`src/rtl/temp_conv_pipe.sv`:
```
// TMP36-class ADC code to Celsius/Fahrenheit (x10) converter: three-stage valid/ready
// pipeline with sticky per-channel alarms; per-channel min/max tracking when TEMP_MINMAX_EN is defined.
module temp_conv_pipe #(
    parameter int ADC_W     = 10,
    parameter int VREF_MV   = 5000,
    parameter int NUM_CH    = 4,
    parameter int CH_W      = 2,
    parameter int ALARM_X10 = 400
) (
    input  logic              clk,
    input  logic              rst,
    input  logic              in_valid,
    output logic              in_ready,
    input  logic [ADC_W-1:0]  in_code,
    input  logic [CH_W-1:0]   in_chan,
    output logic              out_valid,
    input  logic              out_ready,
    output logic [CH_W-1:0]   out_chan,
    output logic [15:0]       out_c_x10,
    output logic [15:0]       out_f_x10,
    output logic [NUM_CH-1:0] alarm,
    input  logic [NUM_CH-1:0] alarm_clr,
    input  logic [CH_W-1:0]   rd_chan,
    output logic [15:0]       rd_min_x10,
    output logic [15:0]       rd_max_x10
);

    localparam int MV_W   = 13;
    localparam int PROD_W = ADC_W + MV_W;
    localparam logic signed [15:0] ALARM_S  = 16'(ALARM_X10);
    localparam logic signed [15:0] MIN_INIT = 16'sh7FFF;
    localparam logic signed [15:0] MAX_INIT = 16'sh8000;

    genvar gi;

    logic                     advance;
    logic                     s1_valid_reg;
    logic [MV_W-1:0]          s1_mv_reg;
    logic [CH_W-1:0]          s1_chan_reg;
    logic                     s2_valid_reg;
    logic signed [15:0]       s2_c_reg;
    logic [CH_W-1:0]          s2_chan_reg;
    logic                     out_valid_reg;
    logic [CH_W-1:0]          out_chan_reg;
    logic signed [15:0]       out_c_reg;
    logic signed [15:0]       out_f_reg;
    logic [NUM_CH-1:0]        alarm_reg;
    logic [NUM_CH-1:0]        alarm_set;
    logic [NUM_CH-1:0]        alarm_next;

    // Every stage moves together; a stalled output freezes the whole pipe.
    assign advance  = !out_valid_reg || out_ready;
    assign in_ready = advance;

    // S1: code -> millivolts, full-width product then truncating shift.
    logic [PROD_W-1:0] s1_prod;
    logic [MV_W-1:0]   s1_mv_next;
    assign s1_prod    = PROD_W'(in_code) * PROD_W'(VREF_MV);
    assign s1_mv_next = MV_W'(s1_prod >> ADC_W);

    // S2: remove the 500 mV sensor offset; result is tenths of a degree C.
    logic signed [15:0] s2_c_next;
    assign s2_c_next = $signed({{(16-MV_W){1'b0}}, s1_mv_reg}) - 16'sd500;

    // S3: Fahrenheit via signed divide, which truncates toward zero.
    logic signed [19:0] s3_c_ext;
    logic signed [19:0] s3_c9;
    logic signed [19:0] s3_q;
    logic signed [15:0] s3_f;
    logic               s3_load;
    assign s3_c_ext = {{4{s2_c_reg[15]}}, s2_c_reg};
    assign s3_c9    = s3_c_ext * 20'sd9;
    assign s3_q     = s3_c9 / 20'sd5;
    assign s3_f     = 16'(s3_q + 20'sd320);
    assign s3_load  = advance && s2_valid_reg;

    always_ff @(posedge clk or posedge rst) begin
        if (rst) begin
            s1_valid_reg  <= 1'b0;
            s1_mv_reg     <= '0;
            s1_chan_reg   <= '0;
            s2_valid_reg  <= 1'b0;
            s2_c_reg      <= '0;
            s2_chan_reg   <= '0;
            out_valid_reg <= 1'b0;
            out_chan_reg  <= '0;
            out_c_reg     <= '0;
            out_f_reg     <= '0;
        end else if (advance) begin
            s1_valid_reg  <= in_valid;
            s2_valid_reg  <= s1_valid_reg;
            out_valid_reg <= s2_valid_reg;
            if (in_valid) begin
                s1_mv_reg   <= s1_mv_next;
                s1_chan_reg <= in_chan;
            end
            if (s1_valid_reg) begin
                s2_c_reg    <= s2_c_next;
                s2_chan_reg <= s1_chan_reg;
            end
            if (s2_valid_reg) begin
                out_chan_reg <= s2_chan_reg;
                out_c_reg    <= s2_c_reg;
                out_f_reg    <= s3_f;
            end
        end
    end

    // Channel tags >= NUM_CH match no generated index, so they never set an alarm.
    for (gi = 0; gi < NUM_CH; gi++) begin : g_alarm
        assign alarm_set[gi] = s3_load && (s2_chan_reg == CH_W'(gi)) && (s2_c_reg >= ALARM_S);
    end

    // Set dominates a same-cycle clear.
    assign alarm_next = (alarm_reg & ~alarm_clr) | alarm_set;

    always_ff @(posedge clk or posedge rst) begin
        if (rst) begin
            alarm_reg <= '0;
        end else begin
            alarm_reg <= alarm_next;
        end
    end

    assign out_valid = out_valid_reg;
    assign out_chan  = out_chan_reg;
    assign out_c_x10 = out_c_reg;
    assign out_f_x10 = out_f_reg;
    assign alarm     = alarm_reg;

`ifdef TEMP_MINMAX_EN
    logic signed [15:0] min_rd [2**CH_W];
    logic signed [15:0] max_rd [2**CH_W];

    // Unused tag codes read back the initial values.
    for (gi = 0; gi < 2**CH_W; gi++) begin : g_mm
        if (gi < NUM_CH) begin : g_ch
            logic               hit;
            logic signed [15:0] min_reg;
            logic signed [15:0] max_reg;
            logic signed [15:0] min_base;
            logic signed [15:0] max_base;
            logic signed [15:0] min_next;
            logic signed [15:0] max_next;

            // A clear restarts tracking; a result arriving on the same edge is its first entry.
            assign hit      = s3_load && (s2_chan_reg == CH_W'(gi));
            assign min_base = alarm_clr[gi] ? MIN_INIT : min_reg;
            assign max_base = alarm_clr[gi] ? MAX_INIT : max_reg;
            assign min_next = (hit && (s2_c_reg < min_base)) ? s2_c_reg : min_base;
            assign max_next = (hit && (s2_c_reg > max_base)) ? s2_c_reg : max_base;

            always_ff @(posedge clk or posedge rst) begin
                if (rst) begin
                    min_reg <= MIN_INIT;
                    max_reg <= MAX_INIT;
                end else begin
                    min_reg <= min_next;
                    max_reg <= max_next;
                end
            end

            assign min_rd[gi] = min_reg;
            assign max_rd[gi] = max_reg;
        end else begin : g_pad
            assign min_rd[gi] = MIN_INIT;
            assign max_rd[gi] = MAX_INIT;
        end
    end

    assign rd_min_x10 = min_rd[rd_chan];
    assign rd_max_x10 = max_rd[rd_chan];
`else
    logic unused_rd;
    assign unused_rd  = ^rd_chan;
    assign rd_min_x10 = '0;
    assign rd_max_x10 = '0;
`endif

endmodule

```
`config.mk`:
```
export PLATFORM = ihp-sg13g2
export DESIGN_NAME = temp_conv_pipe
export DESIGN_NICKNAME = d
export VERILOG_FILES = /design/src/rtl/temp_conv_pipe.sv
export SDC_FILE = /design/constraint.sdc
export NUM_CORES = 1
export LEC_CHECK = 0
export BUFFER_PORTS_ARGS = -buffer_cell sg13g2_buf_2
export CAP_MARGIN = 10
export CORE_MARGIN = 18
export CORE_UTILIZATION = 47
export CTS_CLUSTER_DIAMETER = 80
export CTS_CLUSTER_SIZE = 7
export DETAILED_ROUTE_END_ITERATION = 7
export PLACE_DENSITY = 0.65
export SLEW_MARGIN = 20
export SYNTH_ARGS = -nofsm -noshare
export SYNTH_HDL_FRONTEND = slang
export SYNTH_SLANG_ARGS = --single-unit
```
`constraint.sdc`:
```
create_clock -name clk -period 6.4 [get_ports clk]
set_input_delay 1.28 -clock clk [delete_from_list [all_inputs] [get_ports clk]]
set_output_delay 1.28 -clock clk [all_outputs]
set_load 0.03 [all_outputs]
```
**After elaboration in Yosys (flattened, before gate mapping)**

Cells that the tools add are included.

- Register bits: 70
- Output and inout port bits: 72
- Word-level logic and storage cells: 38

- Add/sub/neg operators: 2
- Multiply operators: 2
- Divide/modulo/power cells: 1
- Order comparisons: 1
- Eq/ne operators: 3
- Bitwise operators: 3
- Reduce and logical (&&, ||, !) cells: 15

Operators with widths:

| kind | count |
|---|---|
| divider 20 x 4 -> 20 bit (second input constant) | 1 |
| multiplier 10 x 10 -> 20 bit (second input constant) | 1 |
| multiplier 14 x 5 -> 19 bit (second input constant) | 1 |
| adder 16 x 10 -> 16 bit (second input constant) | 1 |
| greater-or-equal comparator 14 x 10 -> 1 bit (second input constant) | 1 |
| subtractor 13 x 9 -> 14 bit (second input constant) | 1 |
| logical AND 1 bit | 9 |
| AND reduction 2 bit | 3 |
| AND 4 bit | 1 |
| == test 2 bit (second input constant) | 2 |
| inverter 4 bit | 1 |
| bitwise OR 4 bit | 1 |
| == test 2 x 1 -> 1 bit (second input constant) | 1 |
| zero test 2 bit | 1 |
| zero test 1 bit | 1 |
| logical OR 1 bit | 1 |

**Longest topological paths before layout**

Gate-level depths: netlist of run 1.

- Depth in word-level cells: 6
- Mapped depth: 39
- Gate-level depth less buffers: 26

**Worst setup path before layout of run 1**

Ideal clock, no wire load.

- Path kind: register to register
- From: register s2_c_reg[7]
- To: register out_f_reg[13] (netlist: out_f_x10[13])
- Library setup time: 0.122 ns
- Arrival time: 4.530 ns
- Path slack: 1.747 ns
- Cell stages (with the launch flop): 37
- Path buffers: 10
- Clock period less this slack: 4.653 ns
- Cell sequence: dfrbpq_1 -> buf_8 -> xor2_1 -> mux2_1 -> o21ai_1 -> a22oi_1 -> or3_1 -> buf_2 -> and2_1 -> buf_4 -> a221oi_1 -> and4_1 -> buf_4 -> buf_8 -> nor3_1 -> or3_1 -> a21o_1 -> buf_2 -> or2_1 -> or3_1 -> a21o_1 -> buf_1 -> and2_1 -> buf_8 -> mux2_1 -> nand4_1 -> buf_8 -> mux2_1 -> a221oi_1 -> o21ai_1 -> nand3_1 -> nor4_2 -> or3_1 -> nand4_1 -> buf_4 -> nor4_1 -> nand3b_1

- Longest elaborated chain between the ends: 3

Ends and longest elaborated chain:

| what | line | text |
|---|---|---|
| start, declared | 41 | `logic signed [15:0] s2_c_reg;` |
| start signal, assigned | 98 | `s2_c_reg <= s2_c_next;` |
| multiplier 14 x 5 -> 19 bit | 72 | `assign s3_c9 = s3_c_ext * 20'sd9;` |
| divider 20 x 4 -> 20 bit | 73 | `assign s3_q = s3_c9 / 20'sd5;` |
| adder 16 x 10 -> 16 bit | 74 | `assign s3_f = 16'(s3_q + 20'sd320);` |
| end signal, assigned | 88 | `out_f_reg <= '0;` |
| end signal, assigned | 104 | `out_f_reg <= s3_f;` |
| end, declared | 46 | `logic signed [15:0] out_f_reg;` |

Every way passes these cells.
A chain may end at the register's enable or synchronous reset.

**Worst setup path after layout of run 1**

- From: register s2_c_reg[5]
- To: register out_f_reg[13] (netlist: out_f_x10[13])

Same word-level chain as after synthesis.

==> impl_metrics.xml, run 1 <==
<?xml version="1.0" encoding="UTF-8"?>
<metrics>
  <group name="run_status">
    <metric name="outcome" unit="">finished, violations left</metric>
    <metric name="violations" unit="">fanout limit</metric>
  </group>
  <group name="drt">
    <metric name="dr_wl_cell" unit="um">24.0</metric>
    <metric name="via_count" unit="">9429</metric>
    <metric name="antenna_left" unit="">0</metric>
    <metric name="detail_route.first_pass.iterations" unit="">5</metric>
    <metric name="drt_drc_violations_left" unit="">0</metric>
    <metric name="dr.first_iter.drc_count" unit="">638</metric>
    <metric name="post_drt_via_cell_ratio" unit="">6.63</metric>
    <metric name="routed_wl" unit="mm">34.1</metric>
  </group>
  <group name="die">
    <metric name="effective_utilization_at_floorplan" unit="%">48.3</metric>
    <metric name="n_tap_cell" unit="">0</metric>
    <metric name="ioPinCount" unit="">94</metric>
    <metric name="floorplan.die.width" unit="um">222</metric>
    <metric name="dieArea" unit="um^2">49200</metric>
    <metric name="core-area" unit="um^2">33600</metric>
    <metric name="rows" unit="">48</metric>
    <metric name="fp.dieH" unit="um">222</metric>
  </group>
  <group name="setup_path">
    <metric name="worstSetupStartpointType" unit="">flop</metric>
    <metric name="critPathArrivalTime" unit="ns">6.13</metric>
    <metric name="critPathMaxStageDelay" unit="ns">0.36</metric>
    <metric name="reg2regPathDepth" unit="">31</metric>
    <metric name="worst_setup_path_end_kind" unit="">flop</metric>
    <metric name="worstPathMaxFanout" unit="">8</metric>
    <metric name="worst_path_max_delay_cell" unit="">nand4_1</metric>
    <metric name="critPathKind" unit="">reg -&gt; reg</metric>
    <metric name="timing.rr.end" unit="">out_f_x10[13]</metric>
    <metric name="reg2reg_from" unit="">s2_c_reg[5]</metric>
    <metric name="timing.critical_path.required" unit="ns">6.56</metric>
    <metric name="reg2reg_setup_slack" unit="ns">0.43</metric>
  </group>
  <group name="sta">
    <metric name="drv_slew" unit="">0</metric>
    <metric name="hold_slack" unit="ns">0.281</metric>
    <metric name="finalSetupTns" unit="ns">0</metric>
    <metric name="final.period_utilization" unit="%">93.3</metric>
    <metric name="hold_viol_final" unit="">0</metric>
    <metric name="worst_slew_margin_rel" unit="%">82.1</metric>
    <metric name="worst-slew-pin-transition" unit="ns">0.448</metric>
    <metric name="worst_clock_skew" unit="ns">0.00613</metric>
    <metric name="final_period_minus_worst_setup_slack" unit="ns">5.97</metric>
    <metric name="grt_setup_unrepaired" unit="">no</metric>
    <metric name="timing.fmax" unit="MHz">168</metric>
    <metric name="drv_fanout" unit="">1</metric>
    <metric name="final_setup_viols" unit="">0</metric>
  </group>
  <group name="global_route">
    <metric name="grt_pass1_wl" unit="mm">55.0</metric>
    <metric name="grt_start_max_net_pins" unit="">17</metric>
    <metric name="grt.total_usage" unit="%">9.11</metric>
    <metric name="grt_antenna_before_repair" unit="">0</metric>
    <metric name="via_count_of_the_first_global_routing_pass" unit="">9188</metric>
    <metric name="grt_overflow_total" unit="">0</metric>
  </group>
  <group name="clock_network">
    <metric name="worst_skew_pair_latency" unit="ns">0.29</metric>
    <metric name="post_cts_hold_buffer_count" unit="">0</metric>
    <metric name="cts.sink_count" unit="">69</metric>
    <metric name="clk_root_buffer_cell" unit="">buf_8</metric>
    <metric name="ctsHtreeMaxLevel" unit="">4</metric>
    <metric name="ctsLongestPathBuffers" unit="">2</metric>
    <metric name="cts_tree" unit="">done</metric>
    <metric name="cts.reportedPaths.clkPinSlew" unit="ns">0.03</metric>
    <metric name="total_clock_buffers_created_by_cts" unit="">17</metric>
  </group>
  <group name="synthesis">
    <metric name="synth.yosys.seq_area_share" unit="%">20.8</metric>
    <metric name="post_synthesis_cell_area" unit="um^2">16200</metric>
    <metric name="postSynth.topFlopCell" unit="">dfrbpq_1</metric>
    <metric name="synthesis.area_per_instance" unit="um^2">12.3</metric>
    <metric name="syn-instance-count" unit="">1322</metric>
    <metric name="ys.warnings.count" unit="">1</metric>
    <metric name="synth-seq-cells" unit="">69</metric>
    <metric name="ys_types" unit="">40</metric>
  </group>
  <group name="worst_hold_path">
    <metric name="worst_hold_path_type" unit="">reg -&gt; reg</metric>
    <metric name="hold_path.startpoint" unit="">out_f_x10[8]</metric>
    <metric name="min_delay_worst_endpoint" unit="">out_f_x10[8]</metric>
    <metric name="hold_path_depth" unit="">2</metric>
  </group>
  <group name="layout">
    <metric name="drive_gt1_share" unit="%">8.09</metric>
    <metric name="seqCellArea" unit="um^2">3380</metric>
    <metric name="largest_register_ff_count" unit="">15</metric>
    <metric name="multi_input_area" unit="um^2">10800</metric>
    <metric name="fillers" unit="">2081</metric>
    <metric name="areaGrowthSynthToFinish" unit="%">5.17</metric>
    <metric name="antenna_diode_count" unit="">0</metric>
    <metric name="nets" unit="">1435</metric>
  </group>
  <group name="place">
    <metric name="portBuffers" unit="">59</metric>
    <metric name="hpwl" unit="mm">27.2</metric>
    <metric name="place_congestion" unit="">0.552</metric>
  </group>
  <group name="run">
    <metric name="cap_viol_max_count" unit="">0</metric>
  </group>
</metrics>
-- through the flow --
step | instance area (um^2) | setup WS (ns) | cells | util (%)
global route | 17100 | 0.0245 | 1422 | 50.7
floorplan | 16400 | 1.75 | 1353 | -
finish | 17100 | 0.430 | 1422 | 50.7
global placement | 16100 | 0.435 | 1382 | 48.0
detailed placement | 16100 | 0.419 | 1382 | 48.0
CTS | 17000 | 0.394 | 1410 | 50.4
-- cells in the mapped netlist, types with 4 or more instances --
library cell	count	area [um^2]
nand3_1	53	481
nor2_2	5	54.4
a221oi_1	41	595
a22oi_1	34	369
nor2_1	102	740
or2_1	15	136
o21ai_1	156	1420
buf_2	29	263
nor4_1	28	305
or3_1	13	165
nor4_2	6	131
dfrbpq_1	69	3380
nand4_1	28	305
buf_8	20	472
nand2_1	144	1050
xnor2_1	64	929
xor2_1	40	581
a21oi_2	5	72.6
nand2_2	6	65.3
buf_1	97	704
a21o_1	35	445
nor2b_1	15	136
nor3_1	53	481
nand2b_1	27	245
buf_4	18	261
and2_1	31	281
a21oi_1	88	798
nand3b_1	4	50.8
and3_1	6	76.2
inv_1	30	163
mux2_1	33	599
and4_1	12	174
or4_1	4	58.1
-- critical path: cells and delay by family (launching register included) --
kind,cells,cell delay [ns]
simple gates,16,3.12
compound gates,9,1.42
flops,1,0.27
buf+inv,5,0.91
xor+xnor,1,0.14
-- per-layer routing --
metal | vias up | track usage, % | wire length, um
Metal5 | - | 0 | 27
Metal1 | 4834 | - | -
Metal4 | 4 | 0.188 | 1270
Metal3 | 247 | 14.6 | 15200
Metal2 | 4344 | 22.4 | 17500
-- kinds of logic (layout without fill, tap and decap cells) --
kind of cell    after synthesis  in the layout  synth area share [%]
compound gates              360            360                  22.9
simple gates                558            558                  30.9
mux                          33             33                  3.69
buf+inv                     197            266                  12.3
other cells                   1             32                0.0447
xor+xnor                    104            104                  9.31
flops                        69             69                  20.8
-- repair_timing --
| action | 4_1_cts | 5_1_grt |
|---|---|---|
| resized for setup | 0 | 3 |
| setup buffers | 0 | 12 |
| endpoints found under the setup margin | 0 | 5 |
-- cells in the final DEF (no fill, tap or decap), drive strengths merged, types with 40 or more instances in the layout --
cell type    n
o21ai      156
nor3        56
a21oi       93
nand2      150
nor2       107
nand3       53
a221oi      41
inv         41
buf        225
xnor2       64
xor2        40
dfrbpq      69
-- layout make-up --
class / count / area share (%)
timing repair buffer: 208 / 9.59
clock inverter: 11 / 0.351
inverter: 30 / 0.957
clock buffer: 17 / 4.39
tie: 32 / 1.36
multi-input combinational: 1055 / 63.5
sequential: 69 / 19.8
-- how the worst max path moves through the flow --
stage                     to  cells past startpoint    startpoint  slack [ns]
2_1_floorplan  out_f_x10[13]                     36   s2_c_reg[7]        1.75
3_3_place_gp   out_f_x10[13]                     30  s2_c_reg[10]        0.44
3_5_place_dp   out_f_x10[13]                     32   s2_c_reg[5]        0.42
4_1_cts        out_f_x10[13]                     32   s2_c_reg[6]        0.39
5_1_grt        out_f_x10[13]                     32   s2_c_reg[5]        0.02
6_report       out_f_x10[13]                     31   s2_c_reg[5]        0.43
Power of run 1 is left out: the tool's default activity adds up to more than one toggle a clock period on the data nets, which glitch-free logic cannot reach.
==> inputs of run 2 (changes only) <==
- CORE_UTILIZATION: 47 -> 50
- CTS_CLUSTER_DIAMETER: 80 -> unset
- PLACE_DENSITY: 0.65 -> 0.69
- clock period: 6.4 -> 7.55 ns (I/O delays scaled with it)
==> run 2 against run 1 <==
  * The flow still finishes with violations (fanout limit)
  * Clock-buffer cell count stayed put
  * Via count decreased by 0.24%
  * Design area down 0.99%
  * Hold slack about the same
  * First-iteration DRC count is 1.9% higher
  * Die area fell by 5.0%
  * Register-to-register slack improved by 0.64 ns
  * Critical path type unchanged
==> impl_metrics.xml, run 2 (synthesized netlist as in run 1, its figures left out) <==
<?xml version="1.0" encoding="UTF-8"?>
<metrics>
  <group name="drt">
    <metric name="antenna_left" unit="">0</metric>
    <metric name="post_drt_via_cell_ratio" unit="">6.71</metric>
    <metric name="dr_wl_cell" unit="um">24.2</metric>
    <metric name="routed_wl" unit="mm">33.9</metric>
    <metric name="via_count" unit="">9406</metric>
    <metric name="detail_route.first_pass.iterations" unit="">4</metric>
    <metric name="drt_drc_violations_left" unit="">0</metric>
    <metric name="dr.first_iter.drc_count" unit="">650</metric>
  </group>
  <group name="die">
    <metric name="fp.dieH" unit="um">216</metric>
    <metric name="dieArea" unit="um^2">46700</metric>
    <metric name="floorplan.die.width" unit="um">216</metric>
    <metric name="rows" unit="">47</metric>
    <metric name="ioPinCount" unit="">94</metric>
    <metric name="n_tap_cell" unit="">0</metric>
    <metric name="core-area" unit="um^2">31900</metric>
    <metric name="effective_utilization_at_floorplan" unit="%">50.9</metric>
  </group>
  <group name="layout">
    <metric name="drive_gt1_share" unit="%">7.49</metric>
    <metric name="final_common_cell" unit="">o21ai_1</metric>
    <metric name="most_used_cells_in_the_layout_excluding_fill_and_tap_cells" unit="">o21ai_1 (156), nand2_1 (144), buf_1 (129), nor2_1 (102), a21oi_1 (88)</metric>
    <metric name="nets" unit="">1415</metric>
    <metric name="largest_register_ff_count" unit="">15</metric>
    <metric name="antenna_diode_count" unit="">0</metric>
    <metric name="postLayoutCoreUtil" unit="%">53.0</metric>
    <metric name="fillers" unit="">1903</metric>
    <metric name="areaGrowthSynthToFinish" unit="%">4.13</metric>
  </group>
  <group name="sta">
    <metric name="grt_setup_unrepaired" unit="">no</metric>
    <metric name="hold_viol_final" unit="">0</metric>
    <metric name="drv_fanout" unit="">1</metric>
    <metric name="drv_slew" unit="">0</metric>
    <metric name="final_period_minus_worst_setup_slack" unit="ns">6.48</metric>
    <metric name="final.period_utilization" unit="%">85.8</metric>
    <metric name="worst-slew-pin-transition" unit="ns">0.479</metric>
    <metric name="final_setup_viols" unit="">0</metric>
    <metric name="worst_slew_margin_rel" unit="%">80.9</metric>
    <metric name="timing.fmax" unit="MHz">154</metric>
    <metric name="worst_clock_skew" unit="ns">0.00611</metric>
    <metric name="finalSetupTns" unit="ns">0</metric>
  </group>
  <group name="run_status">
    <metric name="outcome" unit="">finished, violations left</metric>
    <metric name="violations" unit="">fanout limit</metric>
  </group>
  <group name="run">
    <metric name="cap_viol_max_count" unit="">0</metric>
  </group>
  <group name="setup_path">
    <metric name="reg2regPathDepth" unit="">30</metric>
    <metric name="critPathArrivalTime" unit="ns">6.63</metric>
    <metric name="critPathMaxStageDelay" unit="ns">0.45</metric>
    <metric name="critPathKind" unit="">reg -&gt; reg</metric>
    <metric name="worstSetupStartpointType" unit="">flop</metric>
    <metric name="path_buf_inv" unit="">4</metric>
    <metric name="crit_path_frequent_cell" unit="">buf_1</metric>
    <metric name="worst_setup_path_end_kind" unit="">flop</metric>
    <metric name="reg2reg_from" unit="">s2_c_reg[3]</metric>
    <metric name="reg2reg_setup_slack" unit="ns">1.07</metric>
    <metric name="crit_path_launch" unit="">s2_c_reg[3]</metric>
    <metric name="timing.critical_path.required" unit="ns">7.70</metric>
    <metric name="worst_path_max_delay_cell" unit="">nand4_1</metric>
    <metric name="timing.rr.end" unit="">out_f_x10[12]</metric>
    <metric name="crit_family" unit="">simple AND/OR/NAND/NOR gates</metric>
    <metric name="worstPathMaxFanout" unit="">8</metric>
  </group>
  <group name="worst_hold_path">
    <metric name="min_delay_worst_endpoint" unit="">out_c_x10[7]</metric>
    <metric name="hold_path_depth" unit="">2</metric>
    <metric name="worst_hold_path_type" unit="">reg -&gt; reg</metric>
    <metric name="hold_path.startpoint" unit="">out_c_x10[7]</metric>
  </group>
  <group name="clock_network">
    <metric name="cts.sink_count" unit="">69</metric>
    <metric name="cts_resized" unit="">0</metric>
    <metric name="worst_skew_pair_latency" unit="ns">0.29</metric>
    <metric name="ctsHtreeMaxLevel" unit="">4</metric>
    <metric name="cts.reportedPaths.clkPinSlew" unit="ns">0.03</metric>
    <metric name="total_clock_buffers_created_by_cts" unit="">17</metric>
    <metric name="post_cts_hold_buffer_count" unit="">0</metric>
    <metric name="clk_root_buffer_cell" unit="">buf_8</metric>
    <metric name="cts_tree" unit="">done</metric>
    <metric name="ctsLongestPathBuffers" unit="">2</metric>
    <metric name="post-cts-setup-buffer-count" unit="">0</metric>
  </group>
  <group name="place">
    <metric name="place_congestion" unit="">0.551</metric>
    <metric name="hpwl" unit="mm">27.1</metric>
    <metric name="portBuffers" unit="">59</metric>
  </group>
  <group name="global_route">
    <metric name="grt_pass1_wl" unit="mm">55.0</metric>
    <metric name="grt.total_usage" unit="%">9.39</metric>
    <metric name="via_count_of_the_first_global_routing_pass" unit="">9097</metric>
    <metric name="grt_start_max_net_pins" unit="">17</metric>
    <metric name="grt_overflow_total" unit="">0</metric>
    <metric name="grt_antenna_before_repair" unit="">0</metric>
  </group>
</metrics>
==> run 2: routing by layer <==
| metal | up-vias | global-route usage, % | wire length (um) |
|---|---|---|---|
| Metal1 | 4792 | - | - |
| Metal2 | 4325 | 24.0 | 17500 |
| Metal3 | 287 | 14.5 | 15100 |
| Metal4 | 2 | 0.0933 | 1290 |
| Metal5 | - | 0 | 4 |
==> run 2: worst register-to-register path, delay by kind of cell (launching register included) <==
kind                   cells  stage delay (ns)
flip-flops                 1             0.21
AO/OA/AOI/OAI              8             1.58
AND/OR/NAND/NOR           17             3.36
XOR/XNOR                   1             0.33
buffers and inverters      4             0.84
==> run 2: through the flow <==
step | std cells | setup slack, ns | hold WS (ns) | area, um^2
final | 1402 | 1.07 | 0.282 | 16900
after floorplan | 1353 | 2.90 | 0.262 | 16400
after global routing | 1402 | 0.425 | 0.298 | 16900
after detailed placement | 1374 | 1.21 | 0.275 | 16100
after global placement | 1374 | 1.32 | 0.271 | 16100
after CTS | 1402 | 1.17 | 0.284 | 16900
==> run 2: cell type report <==
cell class,count,area [um^2],share of cell area (%)
Multi-Input combinational cell,1055,10800,64.1
Sequential cell,69,3380,20.0
Timing Repair Buffer,188,1470,8.71
Clock buffer,17,749,4.44
Tie cell,32,232,1.38
Inverter,30,163,0.967
Clock inverter,11,59.9,0.354
==> run 2: how the worst max path moves through the flow <==
stage               endpoint  slack (ns)  depth (start not counted)
3_5_place_dp   out_f_x10[13]        1.21                         30
3_3_place_gp   out_f_x10[10]        1.32                         30
5_1_grt        out_f_x10[13]        0.42                         30
2_1_floorplan  out_f_x10[13]        2.90                         36
6_report       out_f_x10[12]        1.07                         30
4_1_cts        out_f_x10[13]        1.17                         30
Power of run 2 is left out for the same reason.
